--- src/rtl/spi_pkg.sv ---
// -----------------------------------------------------------------------------
// spi_pkg
// Shared definitions for the SPI register-write controller:
//   - frame width and field positions of the 16-bit {wr, addr, wdata} frame
//   - controller state encoding
//   - register address map of the attached peripheral
//   - pack_frame(): assembles a frame from its three fields
// -----------------------------------------------------------------------------
package spi_pkg;

    localparam int FRAME_W  = 16;
    localparam int RW_BIT   = 15;
    localparam int ADDR_MSB = 14;
    localparam int ADDR_LSB = 8;
    localparam int DATA_MSB = 7;
    localparam int DATA_LSB = 0;

    // Peripheral register map.
    localparam logic [6:0] REG_EN_OUT_7_0  = 7'h00;
    localparam logic [6:0] REG_EN_OUT_15_8 = 7'h01;
    localparam logic [6:0] REG_EN_PWM_7_0  = 7'h02;
    localparam logic [6:0] REG_EN_PWM_15_8 = 7'h03;
    localparam logic [6:0] REG_PWM_DUTY    = 7'h04;

    typedef enum logic [2:0] {
        ST_IDLE,
        ST_SETUP,
        ST_SHIFT,
        ST_HOLD,
        ST_GAP
    } spi_state_e;

    function automatic logic [FRAME_W-1:0] pack_frame(
        input logic       wr,
        input logic [6:0] addr,
        input logic [7:0] data
    );
        logic [FRAME_W-1:0] frame;
        frame                    = '0;
        frame[RW_BIT]            = wr;
        frame[ADDR_MSB:ADDR_LSB] = addr;
        frame[DATA_MSB:DATA_LSB] = data;
        return frame;
    endfunction

endpackage

--- src/rtl/spi_sclk_div.sv ---
// -----------------------------------------------------------------------------
// spi_sclk_div
// Half-period counter for the SPI serial clock. Counts clk cycles and emits a
// one-cycle tick on the DIV-th cycle after it was last cleared or ticked.
//
// Ports
//   clk    in   system clock
//   rst    in   asynchronous active-low reset
//   clear  in   restart the count (asserted on every controller state change)
//   tick   out  one-cycle pulse at the end of each DIV-cycle interval
// -----------------------------------------------------------------------------
module spi_sclk_div #(
    parameter int unsigned DIV = 8
) (
    input  logic clk,
    input  logic rst,
    input  logic clear,
    output logic tick
);

    logic [7:0] cnt_q;

    assign tick = (cnt_q == 8'(DIV - 1));

    // NOTE: state registers use non-blocking assignments so every flop samples
    // the pre-edge value of every other flop, independent of process order.
    always_ff @(posedge clk or negedge rst) begin
        if (!rst) begin
            cnt_q <= '0;
        end else if (clear || tick) begin
            cnt_q <= '0;
        end else begin
            cnt_q <= cnt_q + 8'd1;
        end
    end

endmodule

--- src/rtl/spi_controller.sv ---
// -----------------------------------------------------------------------------
// spi_controller
// Sends one 16-bit SPI mode-0 frame {wr, addr[6:0], wdata[7:0]}, MSB first,
// per accepted start request. Frame sequence:
//   SETUP (cs low, sclk low, CLK_DIV cycles) -> SHIFT (16 sclk periods, each
//   CLK_DIV high + CLK_DIV low) -> HOLD (CLK_DIV) -> GAP (cs high, CLK_DIV)
//   -> one-cycle done pulse.
// A start accepted in cycle T yields done in cycle T + 1 + 35*CLK_DIV.
//
// Build option: define SPI_READBACK_EN to add the cipo input and rdata output.
// cipo is synchronised (2 flops) and sampled on sclk rising edges of bits 7..0;
// rdata is loaded in the done cycle of read frames (wr=0) and holds otherwise.
//
// Parameters
//   CLK_DIV  sclk half-period in clk cycles, 4..255 (default 8)
// Ports
//   clk    in   system clock
//   rst    in   asynchronous active-low reset
//   start  in   one-cycle frame request, accepted only when busy=0
//   wr     in   frame bit 15 (1=write, 0=read)
//   addr   in   frame bits 14:8
//   wdata  in   frame bits 7:0
//   busy   out  high from the cycle after acceptance through the done cycle
//   done   out  one-cycle pulse at frame completion
//   cs     out  active-low chip select
//   sclk   out  serial clock, idle low
//   copi   out  serial data out
//   cipo   in   serial data in            (SPI_READBACK_EN only)
//   rdata  out  last read payload         (SPI_READBACK_EN only)
// -----------------------------------------------------------------------------
module spi_controller
    import spi_pkg::*;
#(
    parameter int unsigned CLK_DIV = 8
) (
    input  logic       clk,
    input  logic       rst,
    input  logic       start,
    input  logic       wr,
    input  logic [6:0] addr,
    input  logic [7:0] wdata,
    output logic       busy,
    output logic       done,
    output logic       cs,
    output logic       sclk,
    output logic       copi
`ifdef SPI_READBACK_EN
    ,
    input  logic       cipo,
    output logic [7:0] rdata
`endif
);

    generate
        if (CLK_DIV < 4 || CLK_DIV > 255) begin : g_bad_clk_div
            $error("spi_controller: CLK_DIV must be in 4..255");
        end
    endgenerate

    spi_state_e         state_q;
    spi_state_e         state_nxt;
    logic [FRAME_W-1:0] sr_q;
    logic [FRAME_W-1:0] sr_nxt;
    logic [4:0]         bit_cnt_q;
    logic               last_q;
    logic               busy_q;
    logic               done_q;
    logic               cs_q;
    logic               sclk_q;
    logic               copi_q;

    logic               accept;
    logic               tick;
    logic               div_clear;
    logic               rise;
    logic               fall;
    logic               done_d;
    logic               frame_on_nxt;

    // A request in the done cycle sees busy=1 and is dropped.
    assign accept = start && !busy_q && (state_q == ST_IDLE);

    // The divider restarts on every state change so each state's dwell time
    // is measured from its first cycle; it is held at zero while idle.
    assign div_clear = (state_nxt != state_q) || (state_q == ST_IDLE);

    spi_sclk_div #(
        .DIV (CLK_DIV)
    ) u_sclk_div (
        .clk   (clk),
        .rst   (rst),
        .clear (div_clear),
        .tick  (tick)
    );

    always_ff @(posedge clk or negedge rst) begin
        if (!rst) begin
            state_q <= ST_IDLE;
        end else begin
            state_q <= state_nxt;
        end
    end

    // last_q marks the 16th falling edge; the low half that follows it is the
    // final half-period of SHIFT. The bit counter itself stops at 15.
    always_comb begin
        // NOTE: every signal written here gets a default first, so no branch
        // can leave one unassigned and infer a latch.
        state_nxt = state_q;
        rise      = 1'b0;
        fall      = 1'b0;
        done_d    = 1'b0;
        sr_nxt    = sr_q;

        unique case (state_q)
            ST_IDLE: begin
                if (accept) begin
                    state_nxt = ST_SETUP;
                end
            end
            ST_SETUP: begin
                if (tick) begin
                    state_nxt = ST_SHIFT;
                    rise      = 1'b1;
                end
            end
            ST_SHIFT: begin
                if (tick) begin
                    if (sclk_q) begin
                        fall = 1'b1;
                    end else if (last_q) begin
                        state_nxt = ST_HOLD;
                    end else begin
                        rise = 1'b1;
                    end
                end
            end
            ST_HOLD: begin
                if (tick) begin
                    state_nxt = ST_GAP;
                end
            end
            ST_GAP: begin
                if (tick) begin
                    state_nxt = ST_IDLE;
                    done_d    = 1'b1;
                end
            end
            default: begin
                state_nxt = ST_IDLE;
            end
        endcase

        if (accept) begin
            sr_nxt = pack_frame(wr, addr, wdata);
        end else if (fall) begin
            sr_nxt = {sr_q[FRAME_W-2:0], 1'b0};
        end
    end

    assign frame_on_nxt = (state_nxt == ST_SETUP) ||
                          (state_nxt == ST_SHIFT) ||
                          (state_nxt == ST_HOLD);

    // Pin outputs are registered from next-state values so they change on the
    // same edge as the state and come straight from flops.
    always_ff @(posedge clk or negedge rst) begin
        if (!rst) begin
            sr_q      <= '0;
            bit_cnt_q <= '0;
            last_q    <= 1'b0;
            busy_q    <= 1'b0;
            done_q    <= 1'b0;
            cs_q      <= 1'b1;
            sclk_q    <= 1'b0;
            copi_q    <= 1'b0;
        end else begin
            sr_q   <= sr_nxt;
            done_q <= done_d;
            cs_q   <= !frame_on_nxt;
            sclk_q <= (sclk_q || rise) && !fall;
            copi_q <= frame_on_nxt && sr_nxt[FRAME_W-1];

            if (accept) begin
                busy_q <= 1'b1;
            end else if (done_q) begin
                busy_q <= 1'b0;
            end

            if (accept || done_d) begin
                bit_cnt_q <= '0;
                last_q    <= 1'b0;
            end else if (fall) begin
                if (bit_cnt_q == 5'd15) begin
                    last_q <= 1'b1;
                end else begin
                    bit_cnt_q <= bit_cnt_q + 5'd1;
                end
            end
        end
    end

    assign busy = busy_q;
    assign done = done_q;
    assign cs   = cs_q;
    assign sclk = sclk_q;
    assign copi = copi_q;

`ifdef SPI_READBACK_EN
    logic [1:0] cipo_sync_q;
    logic [7:0] rx_q;
    logic       wr_q;

    // A rising edge issued while bit_cnt_q = k is rising edge k+1, so bits
    // 7..0 of the frame correspond to bit_cnt_q values 8..15.
    always_ff @(posedge clk or negedge rst) begin
        if (!rst) begin
            cipo_sync_q <= '0;
            rx_q        <= '0;
            wr_q        <= 1'b0;
            rdata       <= '0;
        end else begin
            cipo_sync_q <= {cipo_sync_q[0], cipo};
            if (accept) begin
                wr_q <= wr;
            end
            if (rise && (bit_cnt_q >= 5'd8)) begin
                rx_q <= {rx_q[6:0], cipo_sync_q[1]};
            end
            if (done_d && !wr_q) begin
                rdata <= rx_q;
            end
        end
    end
`endif

endmodule

--- config.mk ---
export PLATFORM = ihp-sg13g2
export DESIGN_NAME = spi_controller
export DESIGN_NICKNAME = d
export VERILOG_FILES = /design/src/rtl/spi_pkg.sv /design/src/rtl/spi_sclk_div.sv /design/src/rtl/spi_controller.sv
export SDC_FILE = /design/constraint.sdc
export NUM_CORES = 1
export LEC_CHECK = 0
export ABC_AREA = 1
export BUFFER_PORTS_ARGS = -buffer_cell sg13g2_buf_4
export CORE_ASPECT_RATIO = 0.7
export CORE_MARGIN = 20
export CORE_UTILIZATION = 50
export DETAILED_ROUTE_END_ITERATION = 8
export GPL_TIMING_DRIVEN = 0
export PLACE_DENSITY = 0.73
export SLEW_MARGIN = 20
export SYNTH_ARGS = -nofsm -noshare
export SYNTH_HDL_FRONTEND = slang
export SYNTH_SLANG_ARGS = --single-unit
--- constraint.sdc ---
create_clock -name clk -period 1.9 [get_ports clk]
set_clock_uncertainty 0.1 [all_clocks]
set_input_delay 0.19 -clock clk [delete_from_list [all_inputs] [get_ports clk]]
set_output_delay 0.19 -clock clk [all_outputs]
set_load 0.02 [all_outputs]
Word-level counts from Yosys, hierarchy flattened
Cells that the tools add are included.
- output and inout bits: 5
- register bits: 38
- input bits: 19
- logic and storage cells: 72
- add/sub/neg operators: 2
- multiplexer cells: 28
- reduce and logical (&&, ||, !) cells: 20
- eq/ne operators: 11
- operator list (cell ; number):
    two-way mux 16 bit ; 2
    two-way mux 3 bit ; 7
    two-way mux 5 bit ; 3
    case mux 3 bit (5 select lines) ; 1
    two-way mux 1 bit ; 13
    equality test 3 x 2 -> 1 bit (second input constant) ; 4
    adder 8 x 1 -> 8 bit (second input constant) ; 1
    equality test 8 x 3 -> 1 bit (second input constant) ; 1
    two-way mux 8 bit ; 1
    nonzero test 2 bit ; 4
    equality test 3 x 1 -> 1 bit (second input constant) ; 2
    logical OR 1 bit ; 6
    adder 5 x 1 -> 5 bit (second input constant) ; 1
    equality test 5 x 4 -> 1 bit (second input constant) ; 1
    logical AND 1 bit ; 4
    AND reduction 2 bit ; 2
    equality test 3 bit (second input constant) ; 1
    logical NOT 1 bit ; 3
    logical NOT 3 bit ; 1
    != test 3 bit ; 1
    != test 2 bit (second input constant) ; 1
    case mux 1 bit (2 select lines) ; 1

Logic depth before layout (Yosys ltp)
Gate-level depths: netlist (run 1).
- word-level depth: 9
- depth in mapped cells: 9
- mapped depth without buffers: 9

By module
Synthesis (run 1) repeated with hierarchy kept, for this count alone.
- cell total of the unflattened synthesis: 195
- area, all modules: 3183.7 µm²
- by module, submodules not included (module ; seq. area each (µm²) ; area an instance (µm²) ; instances ; cells each):
    spi_controller ; 1469.7 ; 2510.6 ; 1 ; 153
    spi_sclk_div ; 391.9 ; 673.1 ; 1 ; 42

Worst setup path before layout (run 1)
Ideal clock, no wire load.
- path kind: flip-flop to flip-flop
- from: register u_sclk_div.cnt_q[0]
- to: register bit_cnt_q[1]
- stages on the path, launching flop included: 8
- library setup time: 0.128 ns
- data required time: 1.672 ns
- clock period less this slack: 1.094 ns
- arrival time: 0.866 ns
- slack: 0.806 ns
- path through: dfrbpq_1 > nand2_2 > nor2b_2 > nor2b_2 > nand2_2 > nor2_2 > nand3_1 > o21ai_1
- cells in the longest elaborated chain, start to end: 6
- elaborated cells on any way between the ends: 10
- those cells by class: eq/ne: 2; mux: 5; reduce/logical: 3
- RTL lines (item ; RTL line ; text):
    start, declared ; spi_sclk_div.sv:21 ; logic [7:0] cnt_q;
    start signal, assigned ; spi_sclk_div.sv:33 ; cnt_q <= cnt_q + 8'd1;
    equality test 8 x 3 -> 1 bit * ; spi_sclk_div.sv:23 ; assign tick = (cnt_q == 8'(DIV - 1));
    two-way mux 1 bit ; spi_controller.sv:144 ; if (tick) begin
    two-way mux 1 bit ; spi_controller.sv:115 ; unique case (state_q)
    logical OR 1 bit ; spi_controller.sv:190 ; if (accept || done_d) begin
    != test 2 bit (no line) / nonzero test 2 bit (equally long branches) ; - ;
    AND reduction 2 bit (no line) ; - ;
    end signal, assigned ; spi_controller.sv:197 ; bit_cnt_q <= bit_cnt_q + 5'd1;
    end, declared ; spi_controller.sv:64 ; logic [4:0] bit_cnt_q;
Every way passes the cells marked *; elsewhere a longest branch is shown, timed or not.
A chain may end at the register's enable or synchronous reset.

Worst setup path in the final report (run 1)
- from: register u_sclk_div.cnt_q[0]
- to: register sr_q[7]
- cells in the longest elaborated chain, start to end: 4
- RTL lines (item ; RTL line ; text):
    equality test 8 x 3 -> 1 bit ; spi_sclk_div.sv:23 ;
    two-way mux 1 bit ; spi_controller.sv:128 ; if (tick) begin
    two-way mux 1 bit ; spi_controller.sv:115 ;
    nonzero test 2 bit (no line) ; - ;
    end signal, assigned ; spi_controller.sv:178 ; sr_q <= sr_nxt;
    end, declared ; spi_controller.sv:62 ; logic [FRAME_W-1:0] sr_q;
Every way passes these cells.

==> impl_results.md, run 1 <==
* Cells after DPL at 226
* Critical-path maximum fanout at 8
* Worst VDD drop at 2.42 mV
* Number of H-tree levels at 3
* Post-Syn Instances at 194
* Longest Clk Path Bufs at 2
* Worst EP arrival at 1.47 ns
* Run status: finished, final reports clean
* Ports at 24
* Fillers at 287
* Fin. max-slew vios at 0
* Vert. Die Dim at 107 um
* Number of gates resized after CTS at 0
* Yosys reg bits at 38
* DP HPWL at 4310 um
* CTS buffer count at 9
* Net Sw Power at 303 uW
* Worst setup SP type: register
* Crit path kind: reg2reg
* Drc violations at 0
* Post-CTS setup buffers at 0
* Routed wire length at 5410 um
* Initial Util at 0.557
* Placed Area at 0.00360 mm^2
* Std-Cell Core Area at 0.00575 mm^2
* GRT overflow at 0
* First-pass GRT wire length at 9090 um
* Share of cells above drive strength 1 at 0.198
* Inserted Diodes at 0
* Pre-Repair DR Iteration Count at 4
* Final setup violation count at 0
* Placer Congestion at 0.500
* Most common cell after layout, fill and taps aside: dfrbpq_1
* Die area at 0.0145 mm^2
* Worst-margin pin slew at 0.266 ns
* Internal power at 1460 uW
* Max-slew headroom at 0.894
* Most frequent cells in the layout: 38 x dfrbpq_1, 33 x inv_1, 32 x buf_4
* RSZ-0062 raised after global routing: false
* Vias/cell at 5.84
* Crit end category: register
* Min-delay worst type: in2reg
* CTS Sinks at 38
* Hold Vio Cnt, Final at 0
* Cell variety after synth at 23
* Worst-Skew Late Latency at 0.23 ns
* Pre-CTS setup slack at 0.467 ns
* Setup_tns at 0 ns
* Reg2Reg Setup Slack at 0.44 ns
* Starting DRT DRC Count at 60
* Final nets at 256
* Leakage at 0.149 uW
* Clock power share at 0.201
* Layout Utilization at 0.651
* Area growth syn-to-layout at 16.9%
* Initial antenna violation count at 0
* Post-route ant nets at 0
* Fin crit share at 0.770
* Sequential cell area at 0.00186 mm^2
* Sequential share of the synthesized area at 0.582
* Synth Net Count at 213
* Min cycle time layout at 1.46 ns
* Highest Clock Rate at 683 MHz
* Finished layout cell area at 0.00374 mm^2
* Sw Ratio at 0.172
* Wirelength per Cell at 22.8 um
* Syn. warnings at 1
* Port Buffer Count at 23
* Clk slew on worst S/H paths at 0.04 ns
* Largest net degree at the start of global routing at 9
* Width of the die at 136 um
* Mapped Avg Cell Area at 16.5 um^2
* Non-Filler Instances at 237
* Vias in the first global route at 1545
* CTS tree: done
* Total track usage at 0.0579
* Post-Syn Area at 0.00320 mm^2
* # Taps at 0
* Hold_buf cts at 0
* Pwr dens at 473 mW/mm^2
* Std-Cell Rows at 16
* Data required time of the worst path at 1.90 ns
* Pins over their fanout limit at 0
* Seq pwr share at 0.698
* Via Count at 1385
* Clock root buffer: buf_4
* Multi-input gate area in the final layout at 0.00109 mm^2
* Max Cap Violations at 0
* Worst setup margin at 0.437 ns
* Combinational Power Share at 0.102
==> critical path, cell delays in order (launching register included) <==
cell	delay, ns
dfrbpq_1	0.21
nand2_2	0.07
nor2b_2	0.11
nor2b_2	0.19
nand2_2	0.15
nand2_2	0.12
buf_8	0.11
buf_1	0.19
o21ai_1	0.10
==> routing by layer <==
| metal | vias to the layer above | wire, um | GRT usage |
|---|---|---|---|
| Metal1 | 745 | - | - |
| Metal3 | 21 | 2520 | 0.0975 |
| Metal5 | - | 0 | 0 |
| Metal2 | 619 | 2790 | 0.140 |
| Metal4 | 0 | 92 | 0 |
==> cell type report <==
type	instances	area share
sequential	38	0.498
multi-input combinational	119	0.291
buffer	3	0.0150
clock buffer	9	0.0349
clock inverter	2	0.00291
timing repair buffer	32	0.107
inverter	34	0.0519
==> through the flow <==
stage               hold slack, ns  total power [uW]
floorplan                    0.157              1340
global placement             0.164              1410
detailed placement           0.171              1420
CTS                         0.0385              1770
global route                0.0248              1830
finish                      0.0382              1770
==> cell usage after synthesis, drive strengths merged <==
cell type,number,area share
dfrbpq,38,0.58
inv,34,0.061
nand2,24,0.059
o21ai,23,0.065
nor2,18,0.042
a22oi,14,0.047
nor2b,13,0.040
nand3,8,0.023
nor3,7,0.020
a21oi,4,0.011
buf,3,0.018
nand2b,3,0.010
xnor2,2,0.0091
and3,1,0.0040
nand3b,1,0.0040
xor2,1,0.0045
==> final timing paths <==
| kind | cells after the start | end | start |
|---|---|---|---|
| worst max-delay path | 8 | sr_q[7] | u_sclk_div.cnt_q[0] |
| worst min-delay path | 3 | sr_q[0] | wdata[0] |
| worst max register to register | 8 | sr_q[7] | u_sclk_div.cnt_q[0] |
| worst min register to register | 1 | u_sclk_div.cnt_q[0] | u_sclk_div.cnt_q[0] |
| max in group asynchronous | 3 | u_sclk_div.cnt_q[5] | rst |
| min in group asynchronous | 2 | u_sclk_div.cnt_q[7] | rst |
==> kinds of logic after synthesis <==
kind of cell	synth area share
xor+xnor	0.0136
buf+inv	0.0783
simple gates	0.202
flops	0.582
compound gates	0.124
==> power by group through the flow <==
stage	clock network, uW	logic [uW]	registers (uW)
after floorplan	0	103	1240
after global placement	0	168	1240
after detailed placement	0	180	1240
after CTS	358	181	1230
after global routing	390	203	1240
final	355	179	1230
==> flip-flops by register name (all words and copies together), names as in the netlist <==
name and count:
state_q 3, cs 1, last_q 1, sclk 1, busy 1, done 1, u_sclk_div.cnt_q 8, copi 1
bit_cnt_q 5, sr_q 16
No activity file was read; power rests on OpenSTA's default activity.
==> run 2: changes to the inputs <==
- clock period: 1.9 -> 1.5 ns (I/O delays scaled with it)
==> impl_results.md, run 2 (same netlist as run 1, synthesis figures left out) <==
* CTS buffer count at 9
* Seq pwr share at 0.698
* First-pass GRT wire length at 9090 um
* WL Metal3 at 2560 um
* Max-slew headroom at 0.889
* Net Sw Power at 382 uW
* Largest register by flop count: sr_q
* Pins over their fanout limit at 0
* Wirelength per Cell at 22.4 um
* Largest regs: sr_q (16), u_sclk_div.cnt_q (8), bit_cnt_q (5)
* Max reg flops at 16
* Drc violations at 0
* Highest Clock Rate at 715 MHz
* DP HPWL at 4310 um
* Port Buffer Count at 23
* Most common cell after layout, fill and taps aside: dfrbpq_1
* Worst VDD drop at 4.22 mV
* Vias in the first global route at 1548
* Worst-Skew Late Latency at 0.23 ns
* Area growth syn-to-layout at 18.7%
* Min-delay worst type: in2reg
* Layout Utilization at 0.660
* Clk slew on worst S/H paths at 0.04 ns
* Internal power at 1860 uW
* Fin crit share at 0.932
* WL Metal4 at 91 um
* Placer Congestion at 0.500
* Combinational Power Share at 0.103
* Min cycle time layout at 1.40 ns
* Clock power share at 0.199
* Std-Cell Core Area at 0.00575 mm^2
* Initial antenna violation count at 0
* Data required time of the worst path at 1.49 ns
* Hold Vio Cnt, Final at 0
* Pwr dens at 590 mW/mm^2
* # Taps at 0
* Share of cells above drive strength 1 at 0.202
* Number of H-tree levels at 3
* Final nets at 262
* Most frequent cells in the layout: 38 x dfrbpq_1, 33 x inv_1, 32 x buf_4
* Crit path kind: reg2reg
* Routed wire length at 5450 um
* Starting DRT DRC Count at 68
* Overall power at 2240 uW
* Worst hold margin at 0.0436 ns
* Worst setup SP type: register
* Max Cap Violations at 0
* Inserted Diodes at 0
* Vert. Die Dim at 107 um
* CTS tree: done
* Fillers at 281
* Die area at 0.0145 mm^2
* Run status: finished, final reports clean
* Pre-Repair DR Iteration Count at 6
* Worst EP arrival at 1.39 ns
* Fin. max-slew vios at 0
* CTS Sinks at 38
* Cells after DPL at 226
* Crit end category: register
* Largest net degree at the start of global routing at 9
* Worst-margin pin slew at 0.278 ns
* Initial Util at 0.557
* Std-Cell Rows at 16
* Sw Ratio at 0.170
* Vias/cell at 5.84
* Post-route ant nets at 0
* Via Count at 1419
* Width of the die at 136 um
* Critical-path maximum fanout at 8
* Wl on Metal2 at 2800 um
* Total track usage at 0.0579
* Longest Clk Path Bufs at 2
* Leakage at 0.147 uW
* Clock root buffer: buf_4
* Ports at 24
* Non-Filler Instances at 243
* GRT overflow at 0
* Final setup violation count at 0
[run 2: changes by cell type in the layout (fill, tap and decap cells not counted)]
cell           previous run  this run
buf_1                     9        12
dlygate4sd3_1             0         1
buf_2                     1         3
[run 2: final timing paths]
path | start | end | slack [ns] | depth (start not counted)
max in group asynchronous | rst | u_sclk_div.cnt_q[5] | 0.82 | 3
min in group asynchronous | rst | u_sclk_div.cnt_q[7] | 0.19 | 2
hold / removal | wdata[3] | sr_q[3] | 0.04 | 3
hold reg to reg | u_sclk_div.cnt_q[0] | u_sclk_div.cnt_q[0] | 0.19 | 1
setup / recovery | state_q[2] | sr_q[7] | 0.10 | 8
setup reg to reg | state_q[2] | sr_q[7] | 0.10 | 8
[run 2: power by group through the flow]
stage / logic [uW] / clock network (uW) / registers [uW]
finish: 231 / 445 / 1560
global route: 262 / 494 / 1570
CTS: 231 / 453 / 1560
detailed placement: 228 / 0 / 1580
global placement: 213 / 0 / 1570
floorplan: 131 / 0 / 1570
[run 2: timing repair]
item / 4_1_cts / 5_1_grt
gates resized for setup: 0 / 2
setup endpoints to repair: 0 / 8
endpoints found under the hold margin: 1 / 0
hold buffers: 1 / 0
setup buffers: 0 / 5
[run 2: routing by layer]
layer   part of all wire  track usage  vias up
Metal4             0.017            0        0
Metal2              0.51        0.140      639
Metal3              0.47       0.0970       22
Metal5                 0            0        -
Metal1                 -            -      758
[run 2: critical path: stages, from the launching register on]
cell      delay [ns]
dfrbpq_1        0.19
inv_1           0.07
and3_1          0.13
nand2_1         0.17
inv_2           0.14
buf_2           0.12
buf_1           0.17
a22oi_1         0.11
o21ai_1         0.06
[run 2: stage by stage]
step | area, um^2 | setup slack, ns | TNS (ns)
2_1_floorplan | 3200 | 0.406 | 0
3_3_place_gp | 3530 | 0.281 | 0
3_5_place_dp | 3600 | 0.0666 | 0
4_1_cts | 3760 | 0.0354 | 0
5_1_grt | 3800 | -0.000938 | -0.000938
6_report | 3800 | 0.102 | 0
[run 2: area by class of cell]
type                       count  area [um^2]  area share
multi-input combinational    119         1090       0.286
clock buffer                   9          131      0.0344
inverter                      34          194      0.0511
timing repair buffer          38          455       0.120
buffer                         3         56.2      0.0148
sequential                    38         1860       0.490
clock inverter                 2         10.9     0.00287
